File: config.mk
export PLATFORM = ihp-sg13g2
export DESIGN_NAME = cordic_vectoring
export DESIGN_NICKNAME = d
export VERILOG_FILES = /design/src/rtl/cordic_vectoring.sv
export SDC_FILE = /design/constraint.sdc
export NUM_CORES = 2
export LEC_CHECK = 0
export BUFFER_PORTS_ARGS = -buffer_cell sg13g2_buf_2
export CAP_MARGIN = 20
export CORE_ASPECT_RATIO = 2
export CORE_MARGIN = 20
export CORE_UTILIZATION = 43
export CTS_CLUSTER_DIAMETER = 150
export DETAILED_ROUTE_END_ITERATION = 8
export PLACE_DENSITY = 0.68
export SYNTH_ARGS = -nofsm -noshare
export SYNTH_HDL_FRONTEND = slang
export SYNTH_SLANG_ARGS = --single-unit
File: constraint.sdc
create_clock -name clk -period 12.4 [get_ports clk]
set_clock_uncertainty 0.15 [all_clocks]
set_input_delay 1.24 -clock clk [delete_from_list [all_inputs] [get_ports clk]]
set_output_delay 1.24 -clock clk [all_outputs]
set_load 0.05 [all_outputs]
File: src/rtl/cordic_vectoring.sv
// Vectoring-mode CORDIC: converts a Q3.29 Cartesian vector (x, y) into its
// magnitude and atan2(y, x) angle, one micro-rotation per clock.
module cordic_vectoring #(
  parameter int unsigned ITER      = 30,
  parameter int unsigned COMP_GAIN = 1
) (
  input  logic               clk,
  input  logic               rst,
  input  logic signed [31:0] x_in,
  input  logic signed [31:0] y_in,
  input  logic               in_valid,
  output logic               in_ready,
  output logic signed [31:0] magnitude,
  output logic signed [31:0] angle,
  output logic               out_valid,
  input  logic               out_ready
);

  localparam int unsigned W  = 32;
  localparam int unsigned IW = 5;

  localparam logic [2:0] S_IDLE   = 3'd0;
  localparam logic [2:0] S_PREROT = 3'd1;
  localparam logic [2:0] S_ITER   = 3'd2;
  localparam logic [2:0] S_GAIN   = 3'd3;
  localparam logic [2:0] S_DONE   = 3'd4;

  localparam logic signed [W-1:0]   POS_HALF_PI = 32'sh3243F6A8;
  localparam logic signed [W-1:0]   NEG_HALF_PI = 32'shCDBC0958;
  localparam logic signed [2*W-1:0] INV_K       = 64'sd326016437;
  localparam logic signed [2*W-1:0] GAIN_RND    = 64'sd268435456;
  localparam logic [IW-1:0]         LAST_ITER   = IW'(ITER - 1);

  // atan(2^-i) * 2^29, same contents as the shared arctan table
  function automatic logic signed [W-1:0] atan_lut(input logic [IW-1:0] idx);
    logic signed [W-1:0] v;
    case (idx)
      5'd0:  v = 32'sd421657428;
      5'd1:  v = 32'sd248918915;
      5'd2:  v = 32'sd131521918;
      5'd3:  v = 32'sd66762579;
      5'd4:  v = 32'sd33510843;
      5'd5:  v = 32'sd16771758;
      5'd6:  v = 32'sd8387925;
      5'd7:  v = 32'sd4194219;
      5'd8:  v = 32'sd2097141;
      5'd9:  v = 32'sd1048575;
      5'd10: v = 32'sd524288;
      5'd11: v = 32'sd262144;
      5'd12: v = 32'sd131072;
      5'd13: v = 32'sd65536;
      5'd14: v = 32'sd32768;
      5'd15: v = 32'sd16384;
      5'd16: v = 32'sd8192;
      5'd17: v = 32'sd4096;
      5'd18: v = 32'sd2048;
      5'd19: v = 32'sd1024;
      5'd20: v = 32'sd512;
      5'd21: v = 32'sd256;
      5'd22: v = 32'sd128;
      5'd23: v = 32'sd64;
      5'd24: v = 32'sd32;
      5'd25: v = 32'sd16;
      5'd26: v = 32'sd8;
      5'd27: v = 32'sd4;
      5'd28: v = 32'sd2;
      5'd29: v = 32'sd1;
      default: v = 32'sd0;
    endcase
    return v;
  endfunction

  logic [2:0]          state_q, state_d;
  logic signed [W-1:0] x_q, x_d;
  logic signed [W-1:0] y_q, y_d;
  logic signed [W-1:0] z_q, z_d;
  logic [IW-1:0]       iter_q, iter_d;
  logic                zero_q, zero_d;
  logic signed [W-1:0] mag_q, mag_d;
  logic signed [W-1:0] ang_q, ang_d;
  logic                out_valid_q, out_valid_d;

  logic signed [W-1:0]   x_sh_c, y_sh_c, atan_c;
  logic signed [W-1:0]   x_rot_c, y_rot_c, z_rot_c;
  logic signed [2*W-1:0] prod_c;
  logic signed [W-1:0]   gain_c;

  // One micro-rotation driving y toward zero
  always_comb begin
    x_sh_c = x_q >>> iter_q;
    y_sh_c = y_q >>> iter_q;
    atan_c = atan_lut(iter_q);
    if (!y_q[W-1]) begin
      x_rot_c = x_q + y_sh_c;
      y_rot_c = y_q - x_sh_c;
      z_rot_c = z_q + atan_c;
    end else begin
      x_rot_c = x_q - y_sh_c;
      y_rot_c = y_q + x_sh_c;
      z_rot_c = z_q - atan_c;
    end
  end

  // Rounded 1/K gain compensation
  always_comb begin
    prod_c = 64'(x_q) * INV_K;
    gain_c = 32'((prod_c + GAIN_RND) >>> 29);
  end

  always_ff @(posedge clk) begin
    if (!rst) begin
      state_q     <= S_IDLE;
      x_q         <= '0;
      y_q         <= '0;
      z_q         <= '0;
      iter_q      <= '0;
      zero_q      <= 1'b0;
      mag_q       <= '0;
      ang_q       <= '0;
      out_valid_q <= 1'b0;
    end else begin
      state_q     <= state_d;
      x_q         <= x_d;
      y_q         <= y_d;
      z_q         <= z_d;
      iter_q      <= iter_d;
      zero_q      <= zero_d;
      mag_q       <= mag_d;
      ang_q       <= ang_d;
      out_valid_q <= out_valid_d;
    end
  end

  always_comb begin
    state_d     = state_q;
    x_d         = x_q;
    y_d         = y_q;
    z_d         = z_q;
    iter_d      = iter_q;
    zero_d      = zero_q;
    mag_d       = mag_q;
    ang_d       = ang_q;
    out_valid_d = out_valid_q;
    case (state_q)
      S_IDLE: begin
        if (in_valid) begin
          x_d     = x_in;
          y_d     = y_in;
          z_d     = '0;
          zero_d  = (x_in == '0) && (y_in == '0);
          state_d = S_PREROT;
        end
      end
      S_PREROT: begin
        // Fold left half-plane into right half; y == 0 takes +pi/2 so -x axis gives +pi
        iter_d  = '0;
        state_d = S_ITER;
        if (x_q[W-1]) begin
          if (!y_q[W-1]) begin
            x_d = y_q;
            y_d = -x_q;
            z_d = POS_HALF_PI;
          end else begin
            x_d = -y_q;
            y_d = x_q;
            z_d = NEG_HALF_PI;
          end
        end
      end
      S_ITER: begin
        x_d    = x_rot_c;
        y_d    = y_rot_c;
        z_d    = z_rot_c;
        iter_d = IW'(iter_q + 1'b1);
        if (iter_q == LAST_ITER) begin
          if (COMP_GAIN != 0) begin
            state_d = S_GAIN;
          end else begin
            state_d     = S_DONE;
            mag_d       = zero_q ? '0 : x_rot_c;
            ang_d       = zero_q ? '0 : z_rot_c;
            out_valid_d = 1'b1;
          end
        end
      end
      S_GAIN: begin
        state_d     = S_DONE;
        mag_d       = zero_q ? '0 : gain_c;
        ang_d       = zero_q ? '0 : z_q;
        out_valid_d = 1'b1;
      end
      S_DONE: begin
        if (out_ready) begin
          out_valid_d = 1'b0;
          state_d     = S_IDLE;
        end
      end
      default: begin
        state_d     = S_IDLE;
        out_valid_d = 1'b0;
      end
    endcase
  end

  assign in_ready  = rst && (state_q == S_IDLE);
  assign magnitude = mag_q;
  assign angle     = ang_q;
  assign out_valid = out_valid_q;

endmodule

======== Yosys cells after proc, flatten, opt, wreduce, memory -nomap -nowiden ========
Memories as Yosys holds them, arrays and structs flattened. A register that Yosys moved wholly into a read port is not among the register bits.
Cells that the tools add are included.
storage, ports and cells
  latch bits .............................. 0
  register bits ........................... 170
  input port bits ......................... 68
  bits in writable memories ............... 0
  ROM bits ................................ 928
  memories kept ........................... 1
memory list
  memory            depth  width  read ports  clocked after memory_dff  wr ports  line  source
  (name not given)  32     29     1           1                         0         37    case (idx)
operators by class
  reduce and logical (&&, ||, !) cells .... 13
  bitwise gates (word level) .............. 1
  shifts and indexed selects .............. 2
  multiplexer cells ....................... 26
  $lt $le $gt $ge ......................... 0
  $mul .................................... 1
  add/sub/neg operators ................... 10
  div/mod/pow operators ................... 0
  eq/ne operators ......................... 9
operators by type and width
  cell                                                  count
  two-way mux 32 bit                                    14
  case mux 32 bit (3 select lines)                      3
  adder 32 bit                                          3
  subtractor 32 bit                                     3
  zero test 32 bit                                      2
  negation 32 bit                                       2
  >>> shifter 32 x 5 -> 32 bit                          2
  adder 61 x 30 -> 61 bit (second input constant)       1
  multiplier 32 x 30 -> 61 bit (second input constant)  1
  case mux 3 bit (5 select lines)                       1
  two-way mux 5 bit                                     2
  case mux 5 bit (2 select lines)                       1
  two-way mux 3 bit                                     3
  inequality test 2 bit (second input constant)         4
  equality test 3 x 2 -> 1 bit (second input constant)  2
  AND reduction 2 bit                                   3
  AND reduction 3 bit                                   2
  adder 5 x 1 -> 5 bit (second input constant)          1
  equality test 5 bit (second input constant)           1
  equality test 3 x 1 -> 1 bit (second input constant)  1
  equality test 3 bit (second input constant)           1
  zero test 3 bit                                       1
  case mux 1 bit (3 select lines)                       1
  nonzero test 3 bit                                    1
  5 further kinds                                       6

======== Logic depth before layout (Yosys ltp) ========
  depth in word-level cells ............... 4
  gate-level depth with buffers ........... 40
  depth with buffers taken out ............ 28

======== Worst setup path before layout ========
No wires, ideal clock.
  path kind ............................... flip-flop to flip-flop
  start ................................... reg x_q[4]
  end ..................................... reg mag_q[27] (netlist: magnitude[27])
  data arrival time ....................... 4.068 ns
  slack ................................... 8.058 ns
  stages on the path, launching flop included .. 36
  cell sequence ........................... dfrbpq_1 -> buf_8 -> buf_8 -> and2_1 -> buf_1 -> xnor2_1 -> xnor2_1 -> mux2_1 -> buf_1 -> o21ai_1 -> a21oi_2 -> a221oi_1 -> xnor2_1 -> xnor2_1 -> xor2_1 -> xnor2_1 -> a221oi_1 -> buf_4 -> or4_1 -> a21oi_1 -> o21ai_1 -> nand2b_1 -> buf_4 -> nor4_2 -> a21o_1 -> o21ai_1 -> nand3_1 -> a21oi_2 -> o21ai_1 -> buf_4 -> a221oi_1 -> o21ai_1 -> a21oi_2 -> o21ai_1 -> xor2_1 -> o21ai_1
on the way
  word-level cells in the longest chain between the ends .. 3
ends and longest elaborated chain
  item                          line  source
  from (decl)                   74    logic signed [W-1:0] x_q, x_d;
  from (signal assigned)        113   x_q <= '0;
  from (signal assigned)        123   x_q <= x_d;
  multiplier 32 x 30 -> 61 bit  106   prod_c = 64'(x_q) * INV_K;
  adder 61 x 30 -> 61 bit       107   gain_c = 32'((prod_c + GAIN_RND) >>> 29);
  two-way mux 32 bit            188   mag_d = zero_q ? '0 : gain_c;
  to (signal assigned)          128   mag_q <= mag_d;
  to (decl)                     79    logic signed [W-1:0] mag_q, mag_d;
Every way passes these cells.
A chain may end at the register's enable or synchronous reset.

======== Final worst setup path ========
  start ................................... reg iter_q[1]
  end ..................................... reg y_q[30]
on the way
  word-level cells in the longest chain between the ends .. 4
  elaborated cells on any way between the ends .. 5
  those cells by class .................... add/sub (2); shift (1); mux (2)
ends and longest elaborated chain
  item                                                      line    source
  from (decl)                                               77      logic [IW-1:0] iter_q, iter_d;
  from (signal assigned)                                    126     iter_q <= iter_d;
  >>> shifter 32 x 5 -> 32 bit (*)                          90      x_sh_c = x_q >>> iter_q;
  subtractor 32 bit / adder 32 bit (equally long branches)  95, 99
  two-way mux 32 bit (*)                                    93      if (!y_q[W-1]) begin
  case mux 32 bit (3 select lines) (*)                      144     case (state_q)
  to (signal assigned)                                      124     y_q <= y_d;
  to (decl)                                                 75      logic signed [W-1:0] y_q, y_d;
Mark *: on every way between the ends. The rest lies on a longest branch, timed or not.

==> key figures <==
Timing
  – Tcrit/Tclk final: 0.516
  – RSZ-0062 raised after global routing: no
  – Setup TNS: 0 ns
  – Max-fanout violation count: 1
  – Max Freq: 0.156 GHz
  – Final min period: 6.40 ns
  – Endpoints failing setup: 0
  – Count of pins over their slew limit: 0
  – Worst slew pin tran: 1.00 ns
  – Slew HR: 0.599
  – Final Hold Viols: 0

Synth
  – Main synth FF type: dfrbpq_1
  – Post-synthesis cell type count: 41
  – Cell taking the most area after synthesis: xnor2_1
  – Top-count cell post-synth: xnor2_1
  – XOR/XNOR Fraction of Synth Area: 0.217
  – Synth Instances: 8315
  – Synth warnings: 1
  – Synth Register Bits: 199
  – Largest family of logic cells by synthesized area: simple AND/OR/NAND/NOR gates
  – Simple-gate share of the synthesized area: 0.267
  – Post-synthesis mux area share: 0.0613
  – Sequential element share of the synthesized area: 0.103
  – Synthesized area: 94400 sq um
  – Commonest cells post-synth: xnor2_1 (1100), nor2_1 (843), nand2_1 (797)
  – Mean area per synthesized cell: 11.3 sq um
  – Post-synthesis compound-gate area fraction: 0.217
  – Post-synth top area share: 0.169
  – Main area contributors after synthesis: xnor2_1 (17%), dfrbpq_1 (10%), o21ai_1 (7.7%)

Layout
  – Area taken by multi-input logic gates: 71900 sq um
  – Fraction of layout cells with a size suffix above 1: 0.0281
  – Layout area overhead: -1.95%
  – Layout Nets: 8201
  – Ant. Diodes: 0
  – FF/Latch Area: 9750 sq um
  – Fillers: 14.3k
  – Finished Layout Cells: 8138

Placement
  – Port Buffer Count: 133
  – GP Congestion: 0.636
  – DP HPWL: 244000 microns
  – Placed cells: 8082

Worst setup path
  – Crit path kind: flop to flop
  – Startpoint Class: flop
  – FF-to-FF End: y_q[30]$_SDFFE_PN0P_
  – Crit path required time: 12.44 ns
  – Worst R2R Start: iter_q[1]$_SDFFE_PN0P_
  – Critical path peak fanout: 8
  – CP max-delay cell: a221oi_1
  – Worst EP arrival: 6.44 ns
  – Slowest stage delay, CP: 0.34 ns
  – Crit. End Element: flop
  – Register-to-Register Setup Slack: 6.00 ns
  – Register-to-Register Path Depth: 34

Clocking
  – Post-CTS Resized: 0
  – Postcts setup bufs: 0
  – Root Buffer: buf_16
  – Number of hold buffers added after CTS: 0
  – H-tree depth: 5
  – CTS tree: done
  – Clock buffer count from CTS: 49
  – Clock tree buffer depth: 3
  – Clock latency on the worst-skew pair: 0.34 ns
  – Worst-path clk slew: 0.02 ns
  – Clk sinks: 199

Route
  – Vias per std cell: 7.32
  – Metal4 WL: 64700 microns
  – Detailed-router iteration count before antenna repair: 5
  – Vias: 59.6k
  – WL Metal2: 133000 microns
  – Residual DRC count: 0
  – Final wirelength: 283000 microns
  – DR iter-0 viols: 6419
  – WL Metal3: 85400 microns
  – WL/cell: 34.8 microns
  – Post-DRT Antenna Nets: 0

Floorplan
  – Die width: 371 microns
  – Chip height: 702 microns
  – # Taps: 0
  – Cell row count: 174
  – Number of top-level pins: 134
  – Initial Utilization: 0.434
  – Area of the core: 218000 sq um
  – Die area: 261000 sq um

Hold path
  – Hold path depth: 2
  – Worst Hold End: magnitude[2]$_SDFFE_PN0P_
  – Hold Startpoint: magnitude[2]$_SDFFE_PN0P_
  – HP Class: flop to flop

GRT
  – Vias in the first global route: 51.3k
  – GR Overflow Total: 0
  – Largest net degree at the start of global routing: 17
  – First-pass GRT wire length: 403000 microns
  – Total track usage: 0.136
  – Initial antenna violation count: 1

Outcome
  – Failing checks: fanout limit
  – Status: finished with violations

Flow run
  – Max-cap violations: 0
==> kinds of logic (layout without fill, tap and decap cells) <==
group           Yosys count  count (layout)
mux                     234             234
flops                   199             199
xor+xnor               1408            1408
buf+inv                1445            1070
other cells               1             199
compound gates         2032            2032
simple gates           2996            2996
==> critical path: cells and delay by family, from the launching register on <==
family                    cells  cell delay [ns]
muxes                         1             0.23
buffers and inverters         6             1.42
AOI/OAI and AO/OA            12             1.61
DFF                           1             0.20
xor gates and xnor gates      2             0.29
and+or+nand+nor              13             2.39
==> routing by layer <==
metal | GRT usage | part of all wire | up-vias
Metal1 | - | - | 27300
Metal2 | 0.363 | 0.47 | 27400
Metal3 | 0.140 | 0.30 | 4859
Metal4 | 0.0720 | 0.23 | 118
Metal5 | 0 | 0.0013 | -
==> state kept, by name (all words and copies together) (netlist names) <==
signal     flops
angle         32
magnitude     32
x_q           32
y_q           32
z_q           32
atan_c        29
iter_q         5
state_q        3
out_valid      1
zero_q         1
==> stage by stage <==
stage	cell area, sq um	hold slack [ns]	setup slack [ns]	utilization
2_1_floorplan	95800	0.158	8.06	-
3_3_place_gp	90300	0.124	6.19	0.415
3_5_place_dp	90300	0.125	6.12	0.415
4_1_cts	92500	0.132	6.11	0.425
5_1_grt	92500	0.140	5.64	0.425
6_report	92500	0.128	6.00	0.425
==> area by class of cell <==
cell class / count / share of cell area
Sequential cell: 199 / 0.105
Clock inverter: 7 / 0.000412
Timing Repair Buffer: 741 / 0.0607
Multi-Input combinational cell: 6670 / 0.778
Clock buffer: 49 / 0.0240
Tie cell: 199 / 0.0156
Inverter: 273 / 0.0161
==> cells in the final DEF, fill, tap and decap left out, types with 71 or more instances in the layout <==
| master | synthesis | layout |
|---|---|---|
| nor3_1 | 187 | 187 |
| and2_1 | 157 | 157 |
| nand3_1 | 209 | 209 |
| a22oi_1 | 192 | 192 |
| nand2b_1 | 232 | 232 |
| a21o_1 | 169 | 169 |
| mux4_1 | 77 | 77 |
| a221oi_1 | 188 | 188 |
| nor2b_1 | 147 | 147 |
| buf_1 | 721 | 608 |
| a21oi_1 | 673 | 673 |
| mux2_1 | 157 | 157 |
| nand4_1 | 71 | 71 |
| nand2_1 | 797 | 797 |
| inv_1 | 269 | 276 |
| tiehi | 1 | 199 |
| or2_1 | 113 | 113 |
| o21ai_1 | 796 | 796 |
| nor2_1 | 843 | 843 |
| xnor2_1 | 1100 | 1100 |
| xor2_1 | 308 | 308 |
| dfrbpq_1 | 199 | 199 |
| buf_2 | 273 | 133 |
==> worst max-delay path by stage <==
stage / cells after the start / slack, ns / start / endpoint
after floorplan: 35 / 8.06 / x_q[4]$_SDFFE_PN0P_ / magnitude[27]$_SDFFE_PN0P_
after global placement: 34 / 6.19 / iter_q[1]$_SDFFE_PN0P_ / y_q[30]$_SDFFE_PN0P_
after detailed placement: 29 / 6.12 / x_q[4]$_SDFFE_PN0P_ / magnitude[27]$_SDFFE_PN0P_
after CTS: 34 / 6.11 / iter_q[1]$_SDFFE_PN0P_ / y_q[30]$_SDFFE_PN0P_
after global routing: 34 / 5.64 / iter_q[1]$_SDFFE_PN0P_ / y_q[31]$_SDFFE_PN0P_
final: 34 / 6.00 / iter_q[1]$_SDFFE_PN0P_ / y_q[30]$_SDFFE_PN0P_
Power is not shown: default switching activity piles up to over one toggle a cycle in this logic, so the estimate is an artifact.
